**config.mk**
```make
export PLATFORM = ihp-sg13g2
export DESIGN_NAME = tap_window_feeder_flat
export DESIGN_NICKNAME = d
export VERILOG_FILES = /design/src/rtl/tap_window_feeder_if.sv /design/src/rtl/tap_window_feeder.sv /design/src/flat_wrapper.sv
export SDC_FILE = /design/constraint.sdc
export NUM_CORES = 1
export LEC_CHECK = 0
export ABC_AREA = 1
export BUFFER_PORTS_ARGS = -buffer_cell sg13g2_buf_2
export CAP_MARGIN = 20
export CORE_UTILIZATION = 30
export CTS_CLUSTER_DIAMETER = 120
export DETAILED_ROUTE_END_ITERATION = 8
export PLACE_DENSITY = 0.48
export SLEW_MARGIN = 20
export SYNTH_ARGS = -nofsm -noshare
export SYNTH_HDL_FRONTEND = slang
export SYNTH_SLANG_ARGS = --single-unit
export TNS_END_PERCENT = 100
```
**constraint.sdc**
```tcl
create_clock -name clk -period 1.05 [get_ports clk]
set_clock_uncertainty 0.2 [all_clocks]
set_input_delay 0.1575 -clock clk [delete_from_list [all_inputs] [get_ports clk]]
set_output_delay 0.1575 -clock clk [all_outputs]
set_load 0.01 [all_outputs]
```
**src/rtl/tap_window_feeder_if.sv**
```systemverilog
// Sample stream, mu configuration and window outputs of tap_window_feeder.
// master drives samples/mu; slave is the feeder itself.
interface tap_window_feeder_if #(
    parameter int unsigned DATA_W = 16
);
    logic signed [DATA_W-1:0] s_data;
    logic                     s_valid;
    logic                     s_last;
    logic                     s_ready;
    logic signed [DATA_W-1:0] mu_cfg;
    logic                     mu_load;
    logic signed [DATA_W-1:0] data1_out;
    logic signed [DATA_W-1:0] data2_out;
    logic signed [DATA_W-1:0] data3_out;
    logic signed [DATA_W-1:0] data4_out;
    logic signed [DATA_W-1:0] mu_out;
    logic                     enable_out;
    logic                     frame_done;

    modport master (
        output s_data, s_valid, s_last, mu_cfg, mu_load,
        input  s_ready, data1_out, data2_out, data3_out, data4_out,
        input  mu_out, enable_out, frame_done
    );

    modport slave (
        input  s_data, s_valid, s_last, mu_cfg, mu_load,
        output s_ready, data1_out, data2_out, data3_out, data4_out,
        output mu_out, enable_out, frame_done
    );
endinterface

```
**src/rtl/tap_window_feeder.sv**
```systemverilog
// Keeps a 4-deep window of Q2.14 samples and strobes it, with a frame-stable mu,
// to the weighted-sum stage; frames are optionally drained with zero pads.
module tap_window_feeder #(
    parameter int unsigned DATA_W     = 16,
    parameter int unsigned MODE_BLOCK = 0,
    parameter int unsigned FLUSH_EN   = 1
) (
    input logic               clk,
    input logic               rst,
    tap_window_feeder_if.slave bus
);

    typedef enum logic [1:0] {
        FILL,
        RUN,
        FLUSH,
        DONE
    } state_t;

    localparam logic signed [DATA_W-1:0] MU_ONE = {2'b01, {(DATA_W-2){1'b0}}};

    state_t state_q, state_d;

    // w_q[0] is the newest sample, w_q[3] the oldest
    logic signed [DATA_W-1:0] w_q [4];
    logic signed [DATA_W-1:0] w_d [4];
    logic        [2:0]        fill_q, fill_d;
    logic        [1:0]        grp_q, grp_d;
    logic        [1:0]        pad_q, pad_d;

    logic signed [DATA_W-1:0] out_q [4];
    logic signed [DATA_W-1:0] mu_sh_q;
    logic signed [DATA_W-1:0] mu_q;
    logic                     en_q;
    logic                     done_q;

    logic ready;
    logic accept;
    logic first_acc;
    logic emit;

    always_comb begin
        ready     = !rst && (state_q == FILL || state_q == RUN);
        accept    = bus.s_valid && ready;
        first_acc = accept && (state_q == FILL) && (fill_q == 3'd0);

        state_d = state_q;
        fill_d  = fill_q;
        grp_d   = grp_q;
        pad_d   = pad_q;
        w_d     = w_q;
        emit    = 1'b0;

        case (state_q)
            FILL, RUN: begin
                if (accept) begin
                    w_d[3] = w_q[2];
                    w_d[2] = w_q[1];
                    w_d[1] = w_q[0];
                    w_d[0] = bus.s_data;
                    fill_d = (fill_q == 3'd4) ? fill_q : fill_q + 3'd1;
                    grp_d  = grp_q + 2'd1;
                    emit   = (MODE_BLOCK != 0) ? (grp_q == 2'd3) : (fill_q >= 3'd3);
                    if (state_q == FILL && fill_q == 3'd3) begin
                        state_d = RUN;
                    end
                    if (bus.s_last) begin
                        pad_d = '0;
                        // A block-mode frame ending on a group boundary has nothing to pad
                        if (FLUSH_EN == 0 || (MODE_BLOCK != 0 && grp_d == 2'd0)) begin
                            state_d = DONE;
                        end else begin
                            state_d = FLUSH;
                        end
                    end
                end
            end
            FLUSH: begin
                w_d[3] = w_q[2];
                w_d[2] = w_q[1];
                w_d[1] = w_q[0];
                w_d[0] = '0;
                grp_d  = grp_q + 2'd1;
                pad_d  = pad_q + 2'd1;
                if (MODE_BLOCK != 0) begin
                    emit = (grp_q == 2'd3);
                    if (grp_q == 2'd3) begin
                        state_d = DONE;
                    end
                end else begin
                    emit = 1'b1;
                    if (pad_q == 2'd2) begin
                        state_d = DONE;
                    end
                end
            end
            DONE: begin
                w_d     = '{default: '0};
                fill_d  = '0;
                grp_d   = '0;
                pad_d   = '0;
                state_d = FILL;
            end
            default: state_d = FILL;
        endcase
    end

    always_ff @(posedge clk) begin
        if (rst) begin
            state_q <= FILL;
            w_q     <= '{default: '0};
            fill_q  <= '0;
            grp_q   <= '0;
            pad_q   <= '0;
            out_q   <= '{default: '0};
            mu_sh_q <= MU_ONE;
            mu_q    <= MU_ONE;
            en_q    <= 1'b0;
            done_q  <= 1'b0;
        end else begin
            state_q <= state_d;
            w_q     <= w_d;
            fill_q  <= fill_d;
            grp_q   <= grp_d;
            pad_q   <= pad_d;
            en_q    <= emit;
            done_q  <= (state_q == DONE);
            if (emit) begin
                out_q[0] <= w_d[3];
                out_q[1] <= w_d[2];
                out_q[2] <= w_d[1];
                out_q[3] <= w_d[0];
            end
            if (bus.mu_load) begin
                mu_sh_q <= bus.mu_cfg;
            end
            // mu is latched only on the first accept so it cannot move mid-frame
            if (first_acc) begin
                mu_q <= bus.mu_load ? bus.mu_cfg : mu_sh_q;
            end
        end
    end

    assign bus.s_ready    = ready;
    assign bus.data1_out  = out_q[0];
    assign bus.data2_out  = out_q[1];
    assign bus.data3_out  = out_q[2];
    assign bus.data4_out  = out_q[3];
    assign bus.mu_out     = mu_q;
    assign bus.enable_out = en_q;
    assign bus.frame_done = done_q;

endmodule
```
**src/flat_wrapper.sv**
```systemverilog
// flat-port wrapper written by rule: the top's interface ports become plain ports
module tap_window_feeder_flat 
#(
    parameter int unsigned DATA_W     = 16,
    parameter int unsigned MODE_BLOCK = 0,
    parameter int unsigned FLUSH_EN   = 1
)
  (clk, rst, bus_s_data, bus_s_valid, bus_s_last, bus_mu_cfg, bus_mu_load, bus_s_ready, bus_data1_out, bus_data2_out, bus_data3_out, bus_data4_out, bus_mu_out, bus_enable_out, bus_frame_done);
  tap_window_feeder_if #(.DATA_W(DATA_W)) bus_i ();
  input logic clk;
  input logic rst;
  input wire logic [$bits(bus_i.s_data)-1:0] bus_s_data;
  input wire logic [$bits(bus_i.s_valid)-1:0] bus_s_valid;
  input wire logic [$bits(bus_i.s_last)-1:0] bus_s_last;
  input wire logic [$bits(bus_i.mu_cfg)-1:0] bus_mu_cfg;
  input wire logic [$bits(bus_i.mu_load)-1:0] bus_mu_load;
  output wire logic [$bits(bus_i.s_ready)-1:0] bus_s_ready;
  output wire logic [$bits(bus_i.data1_out)-1:0] bus_data1_out;
  output wire logic [$bits(bus_i.data2_out)-1:0] bus_data2_out;
  output wire logic [$bits(bus_i.data3_out)-1:0] bus_data3_out;
  output wire logic [$bits(bus_i.data4_out)-1:0] bus_data4_out;
  output wire logic [$bits(bus_i.mu_out)-1:0] bus_mu_out;
  output wire logic [$bits(bus_i.enable_out)-1:0] bus_enable_out;
  output wire logic [$bits(bus_i.frame_done)-1:0] bus_frame_done;
  assign bus_i.s_data = bus_s_data;
  assign bus_i.s_valid = bus_s_valid;
  assign bus_i.s_last = bus_s_last;
  assign bus_i.mu_cfg = bus_mu_cfg;
  assign bus_i.mu_load = bus_mu_load;
  assign bus_s_ready = bus_i.s_ready;
  assign bus_data1_out = bus_i.data1_out;
  assign bus_data2_out = bus_i.data2_out;
  assign bus_data3_out = bus_i.data3_out;
  assign bus_data4_out = bus_i.data4_out;
  assign bus_mu_out = bus_i.mu_out;
  assign bus_enable_out = bus_i.enable_out;
  assign bus_frame_done = bus_i.frame_done;
  tap_window_feeder #(.DATA_W(DATA_W), .MODE_BLOCK(MODE_BLOCK), .FLUSH_EN(FLUSH_EN)) u_core (.clk(clk), .rst(rst), .bus(bus_i));
endmodule
```
After elaboration in Yosys (flattened, before gate mapping)
Cells that the tools add are included.
W data, S select, Z words.
{"block": "op_classes", "muxes": 16, "n_bitwise": 0, "eq_ne": 11, "n_div": 0, "n_shift": 0, "order_cmp": 1, "n_addsub": 2, "n_mul": 0, "n_reduce_logical": 14}
{"op": "$pmux W64 S3", "count": 1}
{"op": "$mux W64", "count": 1}
{"op": "$mux W16", "count": 1}
{"op": "$mux W2", "count": 6}
{"op": "$pmux W2 S3", "count": 2}
{"op": "$eq A2 B2 Y1 const B", "count": 3}
{"op": "$mux W3", "count": 2}
{"op": "$pmux W3 S2", "count": 1}
{"op": "$reduce_and A3 Y1", "count": 2}
{"op": "$logic_and A1 B1 Y1", "count": 5}
{"op": "$ne A2 B1 Y1 const B", "count": 2}
{"op": "$ne A2 B2 Y1 const B", "count": 2}
{"op": "$add A3 B1 Y3 const B", "count": 1}
{"op": "$eq A3 B2 Y1 const B", "count": 1}
{"op": "$eq A3 B3 Y1 const B", "count": 1}
{"op": "$ge A3 B2 Y1 const B", "count": 1}
{"op": "$logic_not A3 Y1", "count": 1}
{"op": "$ne A3 B2 Y1 const B", "count": 1}
{"op": "$add A2 B1 Y2 const B", "count": 1}
{"op": "$eq A2 B1 Y1 const B", "count": 1}
{"op": "$logic_not A2 Y1", "count": 1}
{"op": "$pmux W1 S2", "count": 1}
{"op": "$reduce_and A2 Y1", "count": 1}
{"op": "$reduce_bool A2 Y1", "count": 1}
{"op": "other kinds (4)", "count": 4}
{"block": "word_totals", "latchBits": 0, "ff_bits": 169, "n_memories": 0, "out_inout_bits": 83, "ram_bits": 0, "romBits": 0}

Depth between registers and ports, before layout
{"block": "depth", "depth_word": 6, "ltp_mapped": 11}

Worst setup path before layout
No wires, ideal clock.
{"block": "synth_timing", "kind": "flip-flop to flip-flop", "start": "register u_core.state_q[1]", "end": "register u_core.out_q, in the netlist u_core.bus.data2_out[10]", "slack_ns": -0.142, "synth_period_minus_slack_ns": 1.192, "t_required_ns": 0.732, "arrival_time_ns": 0.874, "path_buffers": 4, "setup_ns": 0.118, "path_stages_with_launch": 12, "cell_sequence": "dfrbpq_1 buf_8 nor2_2 nand2_2 buf_8 nand2_2 buf_8 buf_16 nand2_2 nand2_2 nor2_2 nor2_2"}
{"block": "synth_between", "elab_chain_cells": 6}
{"element": "from (decl)", "line_no": "tap_window_feeder.sv:22", "text": "state_t state_q, state_d;"}
{"element": "from (signal assigned)", "line_no": "tap_window_feeder.sv:121", "text": "state_q <= state_d;"}
{"element": "$eq A2 B1 Y1 or $logic_not A2 Y1 (tied branches)", "line_no": "tap_window_feeder.sv:43", "text": "ready = !rst && (state_q == FILL || state_q == RUN);"}
{"element": "$logic_or A1 B1 Y1 (*)", "line_no": "tap_window_feeder.sv:43"}
{"element": "$logic_and A1 B1 Y1 (*)", "line_no": "tap_window_feeder.sv:43"}
{"element": "named net bus_s_ready", "line_no": "flat_wrapper.sv:17", "text": "output wire logic [$bits(bus_i.s_ready)-1:0] bus_s_ready;"}
{"element": "$logic_and A1 B1 Y1 (*)", "line_no": "tap_window_feeder.sv:44", "text": "accept = bus.s_valid && ready;"}
{"element": "$mux W64 or $mux W1 (tied branches)", "line_no": "tap_window_feeder.sv:56", "text": "if (accept) begin"}
{"element": "$pmux W64 S3 or $pmux W1 S2 (tied branches)", "line_no": "tap_window_feeder.sv:54", "text": "case (state_q)"}
{"element": "to (decl)", "line_no": "tap_window_feeder.sv:31", "text": "logic signed [DATA_W-1:0] out_q [4];"}
Mark *: on every way through the listed nets, which the timed path passes. The rest lies on a longest branch.
A chain may end at the register's enable or synchronous reset.

Worst setup path after layout
{"block": "layout_timing", "start": "register u_core.state_q[1]", "end": "register u_core.w_q[28] (netlist bit)"}
{"block": "layout_between", "elab_chain_cells": 6}
{"element": "$eq A2 B1 Y1 or $logic_not A2 Y1 (tied branches)", "line_no": "tap_window_feeder.sv:43, tap_window_feeder.sv:54"}
{"element": "$logic_or A1 B1 Y1", "line_no": "tap_window_feeder.sv:43"}
{"element": "$logic_and A1 B1 Y1", "line_no": "tap_window_feeder.sv:43"}
{"element": "$logic_and A1 B1 Y1", "line_no": "tap_window_feeder.sv:44"}
{"element": "$mux W64", "line_no": "tap_window_feeder.sv:56"}
{"element": "$pmux W64 S3 (*)", "line_no": "tap_window_feeder.sv:54"}
{"element": "to (signal assigned)", "line_no": "tap_window_feeder.sv:122", "text": "w_q <= w_d;"}
{"element": "to (decl)", "line_no": "tap_window_feeder.sv:25", "text": "logic signed [DATA_W-1:0] w_q [4];"}
Every way passes the cells marked *; elsewhere a longest branch is shown, timed or not.

==> results list <==
- Share of power burned in registers: 0.514
* Vias in the first global route: 7,741
* Tmin final: 1.210 ns
- The largest total area in the synthesized netlist belongs to sg13g2_dfrbpq_1.
* Part of the total power dissipated in combinational logic: 0.115
* Reg-to-Reg End: u_core.w_q[28]
- Switching portion of total power: 0.1792
- Entering global routing, the biggest net connects 17 pins.
* H-tree Lvls: 5
* Count of fill cells added during filler insertion: 3,009
- Measured along the x axis, the die boundary spans 259.5 um.
- Classification of the worst-slack hold path: in -> reg
* Beginning of the critical path: u_core.state_q[1]
- After synthesis the netlist holds a flip-flop and latch count of 169.
- The initial utilization of the core area, before any placement, comes to 0.3025.
* Net load switching power: 3.250 mW
- Worst hold path depth: 6
- Final Setup Violations: 152
* Ant diodes: 0
* Routed WL per cell: 21.52 um
- Measured against its own limit, the worst slew margin works out to 0.8964.
- Of the synthesized area, sequential elements account for 0.5474.
- Of the post-synthesis cell area, the dominant cell type holds 0.5474.
- Worst-case clock buffer depth: 3
* Final RePlAce weighted congestion: 0.4943
- A synthesized cell averages 15.54 sq um.
- For this design the top-level I/O count stands at 120.
- Antenna-violating nets left: 0
- Violations in the final reports: fanout limit, setup timing
- Nets: 1,518
- The worst setup path is launched from a flop.
* Iteration count of the initial detailed-routing pass: 4
* Total area of sequential cells: 0.008377 sq mm
* Row cnt: 59
- The setup check on the worst reg-to-reg path leaves a slack of -0.16 ns.
- Count of routing violations after the opening detailed-route iteration: 204
- Total Routing Usage GR: 0.06316
* Skew-Pair Late Insertion Delay: 0.37 ns
* Area added between synthesis and finish: 53.92%
- Global routing finished with a remaining overflow of 0.
* Worst endpoint required time: 1.09 ns
- The final layout contains routed wiring with a total length of 32,020 um.
- Leak: 1858 nW
- For this design, the sink count on the clock tree is 169.
* Clock network power share: 0.371
- Vias: 7,097
- OpenSTA, run right after detailed placement, puts the worst setup slack at -0.3351 ns.
- The critical path goes through nor2_2 -> nand2_2 -> nand2_2 -> buf_8 -> buf_16 -> nand2_2 -> buf_1 -> a21oi_2.
- DRC viols: 0
* Setup WS post-layout: -0.1596 ns
* Largest fanout on the critical path: 8
- Detailed placement finished with a half-perimeter wire length of 24,190 um.
- Worst Path Class, Setup: reg -> reg
- The final number of hold-violating endpoints came to 0.
* Fraction of final layout cells with drive strength greater than 1: 0.3999
* Critical path's most frequent cell: sg13g2_nand2_2
- Worst reg2reg startpoint: u_core.state_q[1]
- At the pin with the least slew margin, the transition time is 0.2597 ns.
* TritonCTS clock tree: built
* Ranking of synthesized cells by area: sg13g2_dfrbpq_1 55%, sg13g2_nand2_1 9.7%, sg13g2_nor2_1 6.2%
* Int Power: 14.88 mW
* Dominant cell by count in the synthesized netlist: sg13g2_nand2_1
- Global-route wire length before repair: 49,770 um
- Worst EP arrival: 1.25 ns
* Number of input and output port buffers inserted: 119
* Max VDD drop: 17.06 mV
- The cell count after synthesis came out at 973.
- Min-delay src: bus_s_valid
- Dividing total power by cell area gives a power density of 779.1 mW/mm^2.
- The flow ran to the end, but the final reports show violations.
- Cell area after technology mapping: 0.01512 sq mm
- The tool flagged a number of max-cap violations equal to 0.
- Adding up every negative setup slack in the final design gives -17.61 ns.
* Final core area utilization: 0.4657
* Fin crit share: 1.152
* CORE AREA: 0.04999 sq mm
- For this run, the number of Yosys warnings is 1.
- Unrepaired setup endpoints after global routing: true
- The largest single stage delay on the critical path is 0.20 ns.
- Chip height: 259.5 um
* Top_reg_cell synth: sg13g2_dfrbpq_1
- Footprint of the multi-input gates: 0.006225 sq mm
* Clock Pin Slew Worst Setup and Hold Paths: 0.03 ns
- End of the worst hold path: u_core.w_q[9]
- Critical path endpoint category: flop
* Critical Path Slowest Stage Cell: sg13g2_dfrbpq_2
- After synthesis, the netlist uses 22 different library cells.
- By count the netlist is led by 202 x sg13g2_nand2_1, 169 x sg13g2_dfrbpq_1, 130 x sg13g2_nor2_1.
- Pins over their fanout limit: 1
- The flow inserted 0 tap cells.
- Buffers inserted during clock tree synthesis total 49.
- The number of antenna violations at the first check in global routing came to 0.
- DIE AREA: 0.06736 sq mm
* Vias per inst: 4.769
- Highest attainable clock frequency: 0.8267 GHz
* Number of max-slew violations in the final report: 0
* R2R cell count: 8
- Clock tree root driver cell: sg13g2_buf_8
-- final cells by class --
cell class | count | share of cell area
multi-input cells | 646 | 0.2674
inverters | 95 | 0.02260
clock inverters | 9 | 0.002104
flip-flops and latches | 169 | 0.3598
repair buffers | 351 | 0.2308
tie cells | 169 | 0.05268
clock buffers | 49 | 0.06461
-- metrics by stage --
| step | std cells | hold slack [ns] | instance area [sq um] | power, mW |
|---|---|---|---|---|
| final | 1488 | 0.04787 | 23280 | 18.14 |
| after global routing | 1488 | 0.03470 | 23280 | 18.80 |
| after CTS | 1468 | 0.003166 | 22050 | 18.04 |
| after detailed placement | 1355 | 0.09746 | 18500 | 10.84 |
| after global placement | 1354 | 0.09450 | 18500 | 10.83 |
| after floorplan | 1141 | 0.08594 | 16470 | 10.20 |
-- worst max-delay path: cells and delay by family (launching register included) --
family	cells	cell delay (ns)
AOI/OAI and AO/OA	1	0.05
buffers and inverters	3	0.30
DFF	1	0.20
and+or+nand+nor	4	0.34
-- flip-flops by register name (all words and copies together), names as in the netlist --
signal / count
u_core.w_q: 64
u_core.fill_q: 3
u_core.pad_q: 2
u_core.bus.data2_out: 16
u_core.bus.data4_out: 16
u_core.state_q: 2
u_core.bus.mu_out: 16
u_core.bus.frame_done: 1
u_core.bus.data3_out: 16
u_core.bus.enable_out: 1
u_core.bus.data1_out: 16
u_core.mu_sh_q: 16
-- layout by cell type, fill, tap and decap left out, types with 3 or more instances in the layout --
| cell | netlist | final |
|---|---|---|
| sg13g2_a21oi_1 | 53 | 17 |
| sg13g2_a21oi_2 | 2 | 38 |
| sg13g2_and2_1 | 31 | 31 |
| sg13g2_buf_1 | 23 | 100 |
| sg13g2_buf_16 | 2 | 44 |
| sg13g2_buf_2 | 20 | 102 |
| sg13g2_buf_4 | 7 | 14 |
| sg13g2_buf_8 | 10 | 102 |
| sg13g2_dfrbpq_1 | 169 | 115 |
| sg13g2_dfrbpq_2 | 0 | 54 |
| sg13g2_dlygate4sd3_1 | 0 | 38 |
| sg13g2_inv_1 | 92 | 99 |
| sg13g2_inv_2 | 3 | 5 |
| sg13g2_nand2_1 | 202 | 116 |
| sg13g2_nand2_2 | 42 | 128 |
| sg13g2_nand2b_1 | 18 | 18 |
| sg13g2_nand3_1 | 68 | 68 |
| sg13g2_nor2_1 | 130 | 81 |
| sg13g2_nor2_2 | 43 | 92 |
| sg13g2_nor2b_1 | 3 | 3 |
| sg13g2_nor3_2 | 16 | 16 |
| sg13g2_o21ai_1 | 37 | 37 |
| sg13g2_tiehi | 1 | 169 |
-- power by group through the flow --
stage / Clock (mW) / Combinational, mW / Sequential [mW]
finish: 6.73 / 2.09 / 9.32
detailed placement: 0 / 1.50 / 9.34
global route: 7.16 / 2.29 / 9.34
floorplan: 0 / 0.854 / 9.35
global placement: 0 / 1.50 / 9.33
CTS: 6.87 / 1.88 / 9.29
-- logic make-up after synthesis --
kind of cell           count (synthesis)  synth area share
AO/OA/AOI/OAI                         92           0.05590
buffers and inverters                157           0.08589
flip-flops                           169            0.5474
other                                  1         0.0004798
AND/OR/NAND/NOR                      554            0.3103
-- routing by layer --
metal	wire length, um	share of wire	GRT usage
Metal4	177	0.0055	0
Metal5	0	0	0
Metal2	17400	0.54	0.1510
Metal3	14450	0.45	0.1060
-- how the worst max path moves through the flow --
stage | end | depth (start not counted)
3_3_place_gp | u_core.bus.enable_out | 5
6_report | u_core.w_q[28] | 8
3_5_place_dp | u_core.bus.data3_out[10] | 8
4_1_cts | bus_s_ready | 3
2_1_floorplan | u_core.bus.data3_out[6] | 11
5_1_grt | u_core.bus.data3_out[13] | 7
-- what timing repair did --
item,4_1_cts,5_1_grt
hold endpoints to repair,70,0
setup buffers,17,22
pin swaps,34,58
gates resized for setup,180,151
setup endpoints to repair,175,219
hold buffers,38,0
(Power assumes the default switching activity.)
